$ cat src/rtl/ctrl_pipeline.sv
// Control-bundle pipeline with load-use hazard detection, external stall and flush.
// Optional CTRL_PIPE_STATS_EN adds saturating stall/bubble cycle counters.
module ctrl_pipeline #(
  parameter int CW     = 10,
  parameter int DEPTH  = 3,
  parameter int RW     = 5,
  parameter int LD_LAT = 1
) (
  input  logic                  clk,
  input  logic                  reset,
  input  logic [CW-1:0]         ctrl_in,
  input  logic [RW-1:0]         dst_in,
  input  logic                  wr_in,
  input  logic                  ld_in,
  input  logic [RW-1:0]         rs_id,
  input  logic [RW-1:0]         rt_id,
  input  logic                  flush_in,
  input  logic                  stall_ext,
  output logic [DEPTH*CW-1:0]   ctrl_pipe,
  output logic [DEPTH*RW-1:0]   dst_pipe,
  output logic [DEPTH-1:0]      wr_pipe,
  output logic                  pc_write,
  output logic                  ifid_write,
  output logic                  bubble
`ifdef CTRL_PIPE_STATS_EN
  ,
  output logic [15:0]           stall_cnt,
  output logic [15:0]           bubble_cnt
`endif
);

  typedef enum logic [1:0] {
    MODE_NORMAL = 2'd0,
    MODE_HOLD   = 2'd1,
    MODE_FLUSH  = 2'd2,
    MODE_BUBBLE = 2'd3
  } mode_e;

  logic [DEPTH-1:0][CW-1:0] ctrl_q, ctrl_d;
  logic [DEPTH-1:0][RW-1:0] dst_q, dst_d;
  logic [DEPTH-1:0]         wr_q, wr_d;
  logic [DEPTH-1:0]         ld_q, ld_d;
  logic                     hazard_s;
  mode_e                    mode_s;
  logic                     unused_ld_s;

  // Stages at or beyond LD_LAT keep their load flag only for uniformity.
  assign unused_ld_s = ^ld_q;

  // Load-use hazard: a load in the first LD_LAT stages feeds a source of IF/ID.
  always_comb begin
    hazard_s = 1'b0;
    for (int k = 0; k < LD_LAT; k++) begin
      hazard_s = hazard_s |
                 (ld_q[k] & wr_q[k] & (dst_q[k] != {RW{1'b0}}) &
                  ((dst_q[k] == rs_id) | (dst_q[k] == rt_id)));
    end
  end

  // Select the pipeline action by priority and drive the front-end enables.
  always_comb begin
    mode_s     = MODE_NORMAL;
    pc_write   = 1'b1;
    ifid_write = 1'b1;
    bubble     = 1'b0;
    if (stall_ext) begin
      mode_s     = MODE_HOLD;
      pc_write   = 1'b0;
      ifid_write = 1'b0;
    end else if (flush_in) begin
      mode_s = MODE_FLUSH;
      bubble = 1'b1;
    end else if (hazard_s) begin
      mode_s     = MODE_BUBBLE;
      pc_write   = 1'b0;
      ifid_write = 1'b0;
      bubble     = 1'b1;
    end else begin
      mode_s = MODE_NORMAL;
    end
  end

  // Next stage contents: hold, shift with a zero bundle, or shift with the ID bundle.
  always_comb begin
    ctrl_d = ctrl_q;
    dst_d  = dst_q;
    wr_d   = wr_q;
    ld_d   = ld_q;
    case (mode_s)
      MODE_HOLD: begin
        ctrl_d = ctrl_q;
      end
      MODE_FLUSH, MODE_BUBBLE: begin
        for (int k = 1; k < DEPTH; k++) begin
          ctrl_d[k] = ctrl_q[k-1];
          dst_d[k]  = dst_q[k-1];
          wr_d[k]   = wr_q[k-1];
          ld_d[k]   = ld_q[k-1];
        end
        ctrl_d[0] = {CW{1'b0}};
        dst_d[0]  = {RW{1'b0}};
        wr_d[0]   = 1'b0;
        ld_d[0]   = 1'b0;
      end
      MODE_NORMAL: begin
        for (int k = 1; k < DEPTH; k++) begin
          ctrl_d[k] = ctrl_q[k-1];
          dst_d[k]  = dst_q[k-1];
          wr_d[k]   = wr_q[k-1];
          ld_d[k]   = ld_q[k-1];
        end
        ctrl_d[0] = ctrl_in;
        dst_d[0]  = dst_in;
        wr_d[0]   = wr_in;
        ld_d[0]   = ld_in;
      end
      default: begin
        ctrl_d = ctrl_q;
      end
    endcase
  end

  // Stage registers; whatever leaves the last stage is simply dropped.
  always_ff @(posedge clk or negedge reset) begin
    if (!reset) begin
      ctrl_q <= {(DEPTH*CW){1'b0}};
      dst_q  <= {(DEPTH*RW){1'b0}};
      wr_q   <= {DEPTH{1'b0}};
      ld_q   <= {DEPTH{1'b0}};
    end else begin
      ctrl_q <= ctrl_d;
      dst_q  <= dst_d;
      wr_q   <= wr_d;
      ld_q   <= ld_d;
    end
  end

  assign ctrl_pipe = ctrl_q;
  assign dst_pipe  = dst_q;
  assign wr_pipe   = wr_q;

`ifdef CTRL_PIPE_STATS_EN
  logic [15:0] stall_cnt_q, stall_cnt_d;
  logic [15:0] bubble_cnt_q, bubble_cnt_d;

  // Saturating event counters.
  always_comb begin
    stall_cnt_d  = stall_cnt_q;
    bubble_cnt_d = bubble_cnt_q;
    if (stall_ext && (stall_cnt_q != 16'hFFFF)) begin
      stall_cnt_d = stall_cnt_q + 16'd1;
    end else begin
      stall_cnt_d = stall_cnt_q;
    end
    if (bubble && (bubble_cnt_q != 16'hFFFF)) begin
      bubble_cnt_d = bubble_cnt_q + 16'd1;
    end else begin
      bubble_cnt_d = bubble_cnt_q;
    end
  end

  // Counter registers.
  always_ff @(posedge clk or negedge reset) begin
    if (!reset) begin
      stall_cnt_q  <= 16'd0;
      bubble_cnt_q <= 16'd0;
    end else begin
      stall_cnt_q  <= stall_cnt_d;
      bubble_cnt_q <= bubble_cnt_d;
    end
  end

  assign stall_cnt  = stall_cnt_q;
  assign bubble_cnt = bubble_cnt_q;
`endif

endmodule

$ cat config.mk
export PLATFORM = ihp-sg13g2
export DESIGN_NAME = ctrl_pipeline
export DESIGN_NICKNAME = d
export VERILOG_FILES = /design/src/rtl/ctrl_pipeline.sv
export SDC_FILE = /design/constraint.sdc
export NUM_CORES = 1
export LEC_CHECK = 0
export ABC_CLOCK_PERIOD_IN_PS = 2650
export BUFFER_PORTS_ARGS = -buffer_cell sg13g2_buf_1
export CAP_MARGIN = 0
export CORE_ASPECT_RATIO = 0.9
export CORE_UTILIZATION = 40
export DETAILED_ROUTE_END_ITERATION = 8
export PLACE_DENSITY = 0.66
export RECOVER_POWER = 100
export REMOVE_ABC_BUFFERS = 1
export SLEW_MARGIN = 5
export SYNTH_ARGS = -nofsm -noshare
export SYNTH_HDL_FRONTEND = slang
export SYNTH_SLANG_ARGS = --single-unit
$ cat constraint.sdc
create_clock -name clk -period 2.65 [get_ports clk]
set_input_delay 0.3975 -clock clk [delete_from_list [all_inputs] [get_ports clk]]
set_output_delay 0.3975 -clock clk [all_outputs]
set_load 0.01 [all_outputs]
---- Word-level counts from Yosys, hierarchy flattened ----
Index checks and enable logic that the tools add are counted.
cells by class
  reduce and logical (&&, ||, !) cells .... 4
  equal/unequal tests ..................... 5
  multiplexer cells ....................... 13
  bitwise gates (word level) .............. 4
operators with widths
  kind                  count
  $pmux W30 S2          1
  $pmux W15 S2          1
  $eq A5 B5 Y1          2
  $mux W1               6
  $mux W2               3
  $pmux W3 S2           1
  $reduce_bool A5 Y1    1
  $eq A2 B2 Y1 const B  2
  $and A1 B1 Y1         3
  $eq A2 B1 Y1 const B  1
  $logic_not A2 Y1      1
  $pmux W1 S2           1
  $reduce_bool A2 Y1    1
  $reduce_or A2 Y1      1
  $or A1 B1 Y1          1
storage, ports and cells
  register bits ........................... 49
  output and inout bits ................... 51
  input bits .............................. 31

---- Logic depth before layout (Yosys ltp) ----
Gate-level depths: netlist (run 1).
  depth after elaboration ................. 9
  mapped depth ............................ 8
  gate-level depth less buffers ........... 5

---- Worst setup path after synthesis (run 1) ----
Ideal clock, no wire load.
  path type ............................... input port to output port
  from .................................... input rs_id[1]
  to ...................................... output pc_write
  stages on the path ...................... 8
  path slack .............................. 1.185 ns
  data required time ...................... 2.253 ns
  data arrival time ....................... 1.067 ns
  path through ............................ xor2_1 > nor3_1 > a22oi_1 > nor2b_2 > buf_8 > buf_16 > nor2_1 > buf_1
on the way
  word-level cells in the longest chain between the ends .. 6
ends and longest elaborated chain
  item                  RTL line  RTL
  start, declared       15        input logic [RW-1:0] rs_id,
  $eq A5 B5 Y1          56        ((dst_q[k] == rs_id) | (dst_q[k] == rt_id)));
  $or A1 B1 Y1          56
  $and A1 B1 Y1         55        (ld_q[k] & wr_q[k] & (dst_q[k] != {RW{1'b0}}) &
  $mux W1 (3 in a row)  n/a
  end, declared         22        output logic pc_write,
No other way between the ends.

---- Worst setup path after layout (run 1) ----
  from .................................... register dst_q, in the netlist dst_pipe[1]
  to ...................................... output pc_write
on the way
  word-level cells in the longest chain between the ends .. 6
  elaborated cells on any way between the ends .. 9
  those cells by class .................... eq/ne: 2; mux: 3; bitwise: 3; reduce/logical: 1
ends and longest elaborated chain
  item                                                       RTL line  RTL
  start, declared                                            40        logic [DEPTH-1:0][RW-1:0] dst_q, dst_d;
  start signal, assigned                                     127       dst_q <= {(DEPTH*RW){1'b0}};
  start signal, assigned                                     132       dst_q <= dst_d;
  $eq A5 B5 Y1 / $reduce_bool A5 Y1 (equally long branches)  56, 55
  $or A1 B1 Y1 / $and A1 B1 Y1 (equally long branches)       56, 55
  $and A1 B1 Y1 (*)                                          55
  $mux W1 (*)                                                73        end else if (hazard_s) begin
  $mux W1 (*)                                                70        end else if (flush_in) begin
  $mux W1 (*)                                                66        if (stall_ext) begin
Mark *: on every way between the ends. The rest lies on a longest branch, timed or not.

==> summary.txt, run 1 <==
Core Area = 9540 um^2
GRT overflow = 0
first-pass GRT wire length = 11100 um
synth top area cells = dfrbpq_1 (60%), mux2_1 (13%), buf_1 (6.8%), nand2_1 (6.3%), o21ai_1 (4.0%)
Pre-antenna DRT Iters = 4
clk sinks = 49
post-cts resize count = 0
Ant. Diodes = 0
CP Class = register to primary output
post-DR wirelength/cell = 25.7 um
Hold/Removal Path Class = register to register
commonest cells in the netlist = dfrbpq_1 (49), buf_1 (38), nand2_1 (35)
H-Tree Depth = 3
Metal2 wire length = 3670 um
maxcap violations = 0
vias per cell = 5.21
Longest Clk Path Bufs = 2
CP peak stage delay = 0.25 ns
pwr dens = 348 nW/um^2
top_reg_cell synth = dfrbpq_1
Synth top area share = 0.595
Worst-path clk slew = 0.05 ns
Yosys reg bits = 49
maximum number of pins on one net before global-route repair = 9
DRC Markers = 0
share of layout cells above drive strength 1 = 0.0440
CP top delay family = simple AND/OR/NAND/NOR gates
yosys warns = 1
Port Buffers = 81
crit-path cells = xor2_1 > nor3_1 > a22oi_1 > nor2b_1 > nor2_1 > buf_1
WL final = 7010 um
Peak VDD IR = 0.00259 V
# setup viols final = 0
Ports = 82
Cell Area, Synth = 4030 um^2
CTS Root Cell = buf_4
WL Metal4 = 4 um
initial antenna violation count = 0
sequential element share of the synthesized area = 0.595
relative slew slack = 0.886
drt first-iter violations = 59
max-fanout violation count = 0
HPWL after DPL = 5660 um
# nets final = 299
Metal3 routed WL = 3340 um
most numerous cell in the Yosys netlist = dfrbpq_1
Clk Latency, worst-skew pair = 0.23 ns
Worst EP arrival = 1.31 ns
Pleak = 0.330 uW
Yosys cell types = 20
largest area contributor in the synthesized netlist = dfrbpq_1
GPL Wtd Cong = 0.544
status = finished clean
Die ar. = 18300 um^2
Pins Over Slew Limit = 0
CTS Buf Count = 9
Fin. Hold Viols = 0
Worst path slowest cell = dfrbpq_1
All-Layer GR Usage = 0.0556
slew at the pin closest to its max-slew limit = 0.287 ns
TritonCTS clock tree = built
# Taps = 0
Required @ worst endpoint = 2.25 ns
CP max FO = 6
antenna-violating nets left = 0
P&R area growth vs syn = 12.9%
post-CTS setup buffer count = 0
Die Width = 141 um
Mean Syn Cell Area = 20.2 um^2
DP Area = 4390 um^2
fin crit period = 1.71 ns
Starting Density = 0.423
row cnt = 24
Final TNS setup = 0 ns
die span in y = 130 um
top layer in use = Metal4
Buf+Inv Stages, Crit Path = 1
number of global-route vias before repair = 1613
post-route setup slack = 0.939 ns
Setup crit end kind = primary output
CP Launch Type = register
vias = 1422
RSZ-0062 raised after global routing = no
Max Fclk = 0.585 GHz
fin crit share = 0.646
Cells after Synth = 200
CTS hold repair buffers = 0
Finished Cell Area = 4550 um^2
dpl ws = 0.982 ns
skew final = 0.00329 ns
[final cells by class]
cell class                 instances  area [um^2]
fill                             569         4980
sequential                        49         2400
multi-input combinational        107         1260
timing repair buffer              99          719
clock buffer                       9          131
clock inverter                     7         38.1
inverter                           2         10.9
[kinds of logic after synthesis]
family	share of synthesized area
simple gates	0.0886
mux	0.140
xor+xnor	0.0360
compound gates	0.0477
buf+inv	0.0927
flops	0.595
[placed cells by master, fill, tap and decap left out]
cell	count
a21oi_1	2
a22oi_1	1
buf_1	99
buf_4	9
dfrbpq_1	49
inv_1	9
mux2_1	30
mux2_2	1
nand2_1	35
nand2b_1	1
nand3_1	1
nor2_1	3
nor2_2	1
nor2b_1	1
nor3_1	2
nor4_2	1
o21ai_1	18
xor2_1	10
[stage by stage]
step | hold slack, ns | std cells | power, uW | utilization
floorplan | 0.265 | 158 | 1220 | -
global placement | 0.287 | 257 | 1310 | 0.460
detailed placement | 0.282 | 257 | 1310 | 0.460
CTS | 0.297 | 273 | 1600 | 0.478
global route | 0.309 | 273 | 1650 | 0.478
finish | 0.296 | 273 | 1580 | 0.478
[worst min-delay path, cell delays in order (launching register included)]
cell	delay, ns
dfrbpq_1	0.18
nand2_1	0.04
o21ai_1	0.04
[where the power goes]
part / internal [uW] / switching [uW]
Clock: 133 / 159
Combinational: 81.9 / 78.4
Sequential: 1100 / 35.6
Total: 1310 / 273
[routing by layer]
metal	track usage	up-vias
Metal1	-	807
Metal2	0.139	613
Metal3	0.0889	2
Metal4	0	0
Metal5	0	-
[worst paths after layout]
path / cells past startpoint / to / from / slack (ns)
max: 6 / pc_write / dst_pipe[1] / 0.94
min: 2 / ld_q[0] / ld_q[0] / 0.30
max reg2reg: 6 / ctrl_pipe[9] / dst_pipe[1] / 1.33
min reg2reg: 2 / ld_q[0] / ld_q[0] / 0.30
max in group asynchronous: 3 / ctrl_pipe[11] / reset / 1.70
min in group asynchronous: 1 / wr_pipe[2] / reset / 0.49
[sequential cells by signal (all words and copies together) (netlist names)]
register / flops
ctrl_pipe: 30
dst_pipe: 15
wr_pipe: 3
ld_q: 1
No activity file was read; power rests on OpenSTA's default activity.
==> inputs of run 2 (changes only) <==
ABC_AREA = 1   (was default)
ABC_CLOCK_PERIOD_IN_PS = 1780   (was 2650)
clock period = 1.78 ns   (was 2.65 ns; I/O delays follow)
==> summary.txt, run 2 <==
pwr dens = 498 nW/um^2 (+43%)
post-DR wirelength/cell = 24.1 um (-6.3%)
clk sinks = 49 (unchanged)
GRT overflow = 0 (unchanged)
Required @ worst endpoint = 1.51 ns (-0.74 ns)
Die Width = 142 um (+0.89%)
FF-to-FF setup slack = 0.54 ns (-0.79 ns)
sequential element share of the synthesized area = 0.581 (-0.0139)
relative slew slack = 0.902 (+0.0163)
Worst path slowest cell = dfrbpq_1
share of layout cells above drive strength 1 = 0.0528 (+0.00884)
clock share of power = 0.190 (+0.005)
Mean Syn Cell Area = 16.9 um^2 (-16%)
drt first-iter violations = 87 (+47%)
Worst EP arrival = 1.28 ns (-0.03 ns)
die span in y = 131 um (+0.86%)
Final TNS setup = 0 ns (unchanged)
Port Buffers = 81 (unchanged)
Core Area = 10100 um^2 (+5.6%)
WL final = 7750 um (+11%)
post-cts resize count = 0 (unchanged)
Ports = 82 (unchanged)
Cells after Synth = 244 (+22%)
Clk Latency, worst-skew pair = 0.24 ns (about the same)
H-Tree Depth = 3 (unchanged)
CP max FO = 7 (+1)
CP peak stage delay = 0.28 ns (+0.03 ns)
largest area contributor in the synthesized netlist = dfrbpq_1
internal power = 1910 uW (+45%)
maximum number of pins on one net before global-route repair = 9 (unchanged)
row cnt = 25 (+4.2%)
Worst-path clk slew = 0.05 ns (about the same)
final non-filler cell total = 322 (+18%)
Cell Area, Synth = 4130 um^2 (+2.4%)
slew at the pin closest to its max-slew limit = 0.246 ns (-0.0409 ns)
CP Class = register to primary output
GPL Wtd Cong = 0.510 (-6.3%)
TritonCTS clock tree = built
Yosys cell types = 20 (unchanged)
max-fanout violation count = 0 (unchanged)
power share of the combinational group = 0.103 (+0.002)
number of global-route vias before repair = 1766 (+9.5%)
CTS Root Cell = buf_4
Fin. Hold Viols = 0 (unchanged)
first-pass GRT wire length = 11900 um (+6.9%)
skew final = 0.00719 ns (+0.00390 ns)
status = finished clean
vias per cell = 5.33 (+2.3%)
Starting Density = 0.410 (-0.0129)
crit-path cells = xnor2_1 > nand2_1 > nor2_2 > nand2_2 > nand2_2 > nand2_1 > a21oi_1 > buf_1
Pins Over Slew Limit = 0 (unchanged)
Pre-antenna DRT Iters = 4 (unchanged)
max reg flops = 30 (unchanged)
maxcap violations = 0 (unchanged)
synth top area cells = dfrbpq_1 (58%), nand2_1 (8.6%), buf_1 (7.0%), nand4_1 (4.5%), a21oi_1 (3.3%)
commonest non-fill, non-tap cells in the layout = buf_1 (107), nand2_1 (50), dfrbpq_1 (49)
CTS hold repair buffers = 0 (unchanged)
Yosys reg bits = 49 (unchanged)
yosys warns = 1 (unchanged)
Max Fclk = 0.646 GHz
Longest Clk Path Bufs = 2 (unchanged)
antenna-violating nets left = 0 (unchanged)
top_reg_cell synth = dfrbpq_1
fin crit share = 0.870
CTS Buf Count = 9 (unchanged)
initial antenna violation count = 0 (unchanged)
post-CTS setup buffer count = 0 (unchanged)
Synth top area share = 0.581 (-0.0139)
Net Sw Frac = 0.184 (+0.0119)
Psw = 431 uW (+58%)
fin crit period = 1.55 ns
commonest non-fill, non-tap cell in the layout = buf_1
Pleak = 0.350 uW (+6.2%)
vias = 1716 (+21%)
Core Util, Final = 0.466 (-0.0112)
All-Layer GR Usage = 0.0587 (+0.00305)
# Taps = 0 (unchanged)
commonest cells in the netlist = dfrbpq_1 (49), nand2_1 (49), buf_1 (40)
DRC Markers = 0 (unchanged)
Setup crit end kind = primary output
CP Launch Type = register
Peak VDD IR = 0.00518 V (+100%)
Hold/Removal Path Class = primary input to register
P&R area growth vs syn = 13.7%
# setup viols final = 0 (unchanged)
placed insts = 306 (+19%)
RSZ-0062 raised after global routing = no
Ant. Diodes = 0 (unchanged)
HPWL after DPL = 6130 um (+8.3%)
# nets final = 348 (+16%)
Die ar. = 18700 um^2 (+1.8%)
Seq pwr share = 0.707 (-0.007)
[run 2: cell count changes in the layout (fill, tap and decap cells not counted), moves of 4 or more]
cell     previous run  this run
inv_1               9        21
a21oi_1             2        15
nand2_2             0         4
xor2_1             10         3
mux2_1             30         6
xnor2_1             0         7
buf_1              99       107
nor2_1              3        15
o21ai_1            18        13
nand4_1             0        17
nand2_1            35        50
[run 2: area by class of cell]
type	count	area [um^2]
Clock buffer	9	131
Clock inverter	7	38.1
Fill cell	627	5370
Inverter	15	87.1
Multi-Input combinational cell	135	1260
Sequential cell	49	2400
Timing Repair Buffer	107	777
[run 2: critical path: cells and delay by family, from the launching register on]
kind / cells / cell delay, ns
AND/OR/NAND/NOR: 5 / 0.40
XOR/XNOR: 1 / 0.13
buffers and inverters: 1 / 0.12
AO/OA/AOI/OAI: 1 / 0.11
flip-flops: 1 / 0.28
[run 2: kinds of logic after synthesis]
group | synth area share
xor gates and xnor gates | 0.0351
and+or+nand+nor | 0.180
buffers and inverters | 0.112
DFF | 0.581
muxes | 0.0264
AOI/OAI and AO/OA | 0.0650
[run 2: final timing paths]
path	endpoint	startpoint	depth (start not counted)
setup / recovery	bubble	dst_pipe[0]	8
hold / removal	ctrl_pipe[1]	ctrl_in[1]	3
setup reg to reg	ctrl_pipe[8]	dst_pipe[0]	9
hold reg to reg	ctrl_pipe[23]	ctrl_pipe[23]	2
max in group asynchronous	dst_pipe[10]	reset	3
min in group asynchronous	ctrl_pipe[1]	reset	1
[run 2: layer usage]
layer   global-route usage  routed length [um]  part of all wire
Metal4            0.000487                  72            0.0093
Metal5                   0                   0                 0
Metal2               0.139                4160              0.54
Metal3              0.0985                3520              0.45
[run 2: per-stage QoR]
| stage | worst slack (ns) | area (um^2) | hold WS (ns) | total power (uW) |
|---|---|---|---|---|
| 6_report | 0.231 | 4700 | 0.194 | 2340 |
| 3_3_place_gp | 0.563 | 4530 | 0.275 | 1910 |
| 2_1_floorplan | 0.652 | 3750 | 0.268 | 1780 |
| 5_1_grt | 0.0976 | 4700 | 0.174 | 2430 |
| 4_1_cts | 0.266 | 4700 | 0.179 | 2360 |
| 3_5_place_dp | 0.524 | 4530 | 0.279 | 1920 |
[run 2: power groups by stage]
| stage | clock, uW | combinational, uW | sequential [uW] |
|---|---|---|---|
| after detailed placement | 0 | 245 | 1670 |
| after CTS | 463 | 247 | 1650 |
| after floorplan | 0 | 87.7 | 1690 |
| final | 445 | 240 | 1650 |
| after global routing | 501 | 271 | 1660 |
| after global placement | 0 | 243 | 1670 |
==> inputs of run 3 (changes only) <==
ABC_AREA = default   (was 1)
==> summary.txt, run 3 (synthesis results as in run 1) <==
status = finished clean
vias per cell = 5.30 (-0.47%)
# Taps = 0 (unchanged)
power share of the combinational group = 0.102 (about the same)
WL Metal4 = 15 um (-79%)
slew at the pin closest to its max-slew limit = 0.229 ns (-0.0166 ns)
skew final = 0.00373 ns (-0.00346 ns)
Max Fclk = 0.671 GHz (+4.0%)
commonest non-fill, non-tap cells in the layout = buf_1 (102), dfrbpq_1 (49), nand2_1 (35)
Ports = 82 (unchanged)
fin crit period = 1.49 ns (-0.0590 ns)
All-Layer GR Usage = 0.0563 (-0.00239)
Net Sw Frac = 0.174 (-0.0106)
CP top delay family = simple AND/OR/NAND/NOR gates
Buf+Inv Stages, Crit Path = 1 (unchanged)
max reg flops = 30 (unchanged)
Worst path slowest cell = dfrbpq_1
placed insts = 260 (-15%)
Pleak = 0.331 uW (-5.4%)
RSZ-0062 raised after global routing = no
share of layout cells above drive strength 1 = 0.0435 (-0.00932)
clk sinks = 49 (unchanged)
Psw = 411 uW (-4.7%)
post-cts resize count = 0 (unchanged)
# setup viols final = 0 (unchanged)
Die ar. = 18300 um^2 (-1.7%)
Final TNS setup = 0 ns (unchanged)
Core Area = 9540 um^2 (-5.3%)
hold_sp = wr_in
Core Util, Final = 0.480 (+0.0135)
Hold/Removal Path Class = primary input to register
Setup crit end kind = primary output
worst r2r src = dst_pipe[3]
HPWL after DPL = 5870 um (-4.1%)
antenna-violating nets left = 0 (unchanged)
CP max FO = 6 (-1)
CP Class = register to primary output
DRC Markers = 0 (unchanged)
Setup crit start = dst_pipe[3]
multi-input logic area = 1260 um^2 (-0.57%)
initial antenna violation count = 0 (unchanged)
Longest Clk Path Bufs = 2 (unchanged)
Port Buffers = 81 (unchanged)
GPL Wtd Cong = 0.546 (+6.9%)
Peak VDD IR = 0.00487 V (-6.1%)
vias = 1464 (-15%)
first-pass GRT wire length = 11100 um (-6.1%)
Hold WS = 0.194 ns (-0.000952 ns)
Metal3 routed WL = 3410 um (-3.1%)
die span in y = 130 um (-0.86%)
H-Tree Depth = 3 (unchanged)
pwr dens = 517 nW/um^2 (+3.8%)
# nets final = 302 (-13%)
TritonCTS clock tree = built
relative slew slack = 0.909 (+0.00661)
row cnt = 24 (-4.0%)
Seq pwr share = 0.714 (+0.007)
Worst EP arrival = 1.22 ns (-0.06 ns)
maxcap violations = 0 (unchanged)
CTS Buf Count = 9 (unchanged)
CP peak stage delay = 0.28 ns (about the same)
Pins Over Slew Limit = 0 (unchanged)
Ant. Diodes = 0 (unchanged)
fin crit share = 0.837 (-0.0332)
max-fanout violation count = 0 (unchanged)
maximum number of pins on one net before global-route repair = 9 (unchanged)
internal power = 1950 uW (+2.4%)
P&R area growth vs syn = 13.5%
clock share of power = 0.184 (-0.006)
crit-path cells = xor2_1 > nor3_1 > a22oi_1 > nor2b_1 > nor2_1 > buf_1
Worst-path clk slew = 0.05 ns (about the same)
Pre-antenna DRT Iters = 4 (unchanged)
WL final = 7300 um (-5.8%)
CTS hold repair buffers = 0 (unchanged)
final non-filler cell total = 276 (-14%)
GRT overflow = 0 (unchanged)
Clk Latency, worst-skew pair = 0.23 ns (about the same)
post-DR wirelength/cell = 26.4 um (+9.8%)
Fillers = 557 (-11%)
Fin. Hold Viols = 0 (unchanged)
CTS Root Cell = buf_4
Sequential cell area = 2400 um^2 (unchanged)
CP Launch Type = register
Metal2 wire length = 3870 um (-6.9%)
Starting Density = 0.423 (+0.0129)
post-CTS setup buffer count = 0 (unchanged)
number of global-route vias before repair = 1659 (-6.1%)
Required @ worst endpoint = 1.51 ns (about the same)
drt first-iter violations = 43 (-51%)
Die Width = 141 um (-0.88%)
commonest non-fill, non-tap cell in the layout = buf_1
-- run 3: routing by layer --
layer | global-route usage | vias up | part of all wire
Metal5 | 0 | - | 0
Metal4 | 0 | 0 | 0.0021
Metal3 | 0.0938 | 4 | 0.47
Metal2 | 0.135 | 641 | 0.53
Metal1 | - | 819 | -
-- run 3: final cells by class --
class / instances / area share
Timing Repair Buffer: 102 / 0.162
Clock buffer: 9 / 0.0285
Sequential cell: 49 / 0.525
Clock inverter: 7 / 0.00833
Multi-Input combinational cell: 107 / 0.274
Inverter: 2 / 0.00238
-- run 3: final timing paths --
| path | cells after the start | slack (ns) | end |
|---|---|---|---|
| worst max-delay path | 6 | 0.29 | ifid_write |
| worst min-delay path | 3 | 0.19 | wr_pipe[0] |
| worst max register to register | 6 | 0.53 | ctrl_pipe[7] |
| worst min register to register | 2 | 0.30 | ld_q[0] |
| max in group asynchronous | 3 | 0.92 | ctrl_pipe[24] |
| min in group asynchronous | 1 | 0.33 | dst_pipe[11] |
-- run 3: power groups by stage --
stage                     logic (uW)  registers, uW  clock network, uW
after floorplan                 92.9           1720                  0
after global placement           247           1700                  0
after detailed placement         250           1710                  0
after CTS                        249           1690                445
after global routing             270           1700                491
final                            242           1690                434
-- run 3: stage by stage --
step                total power, uW  setup slack [ns]  instance area (um^2)
floorplan                      1810             0.555                  3670
global placement               1950             0.571                  4410
finish                         2360             0.290                  4580
CTS                            2380             0.346                  4580
detailed placement             1960             0.556                  4410
global route                   2460             0.156                  4580
-- run 3: worst register-to-register path, delay by kind of cell (launching register included) --
| family | cells | stage delay, ns |
|---|---|---|
| and+or+nand+nor | 2 | 0.30 |
| AOI/OAI and AO/OA | 2 | 0.20 |
| DFF | 1 | 0.28 |
| xor gates and xnor gates | 1 | 0.12 |
| buffers and inverters | 1 | 0.23 |
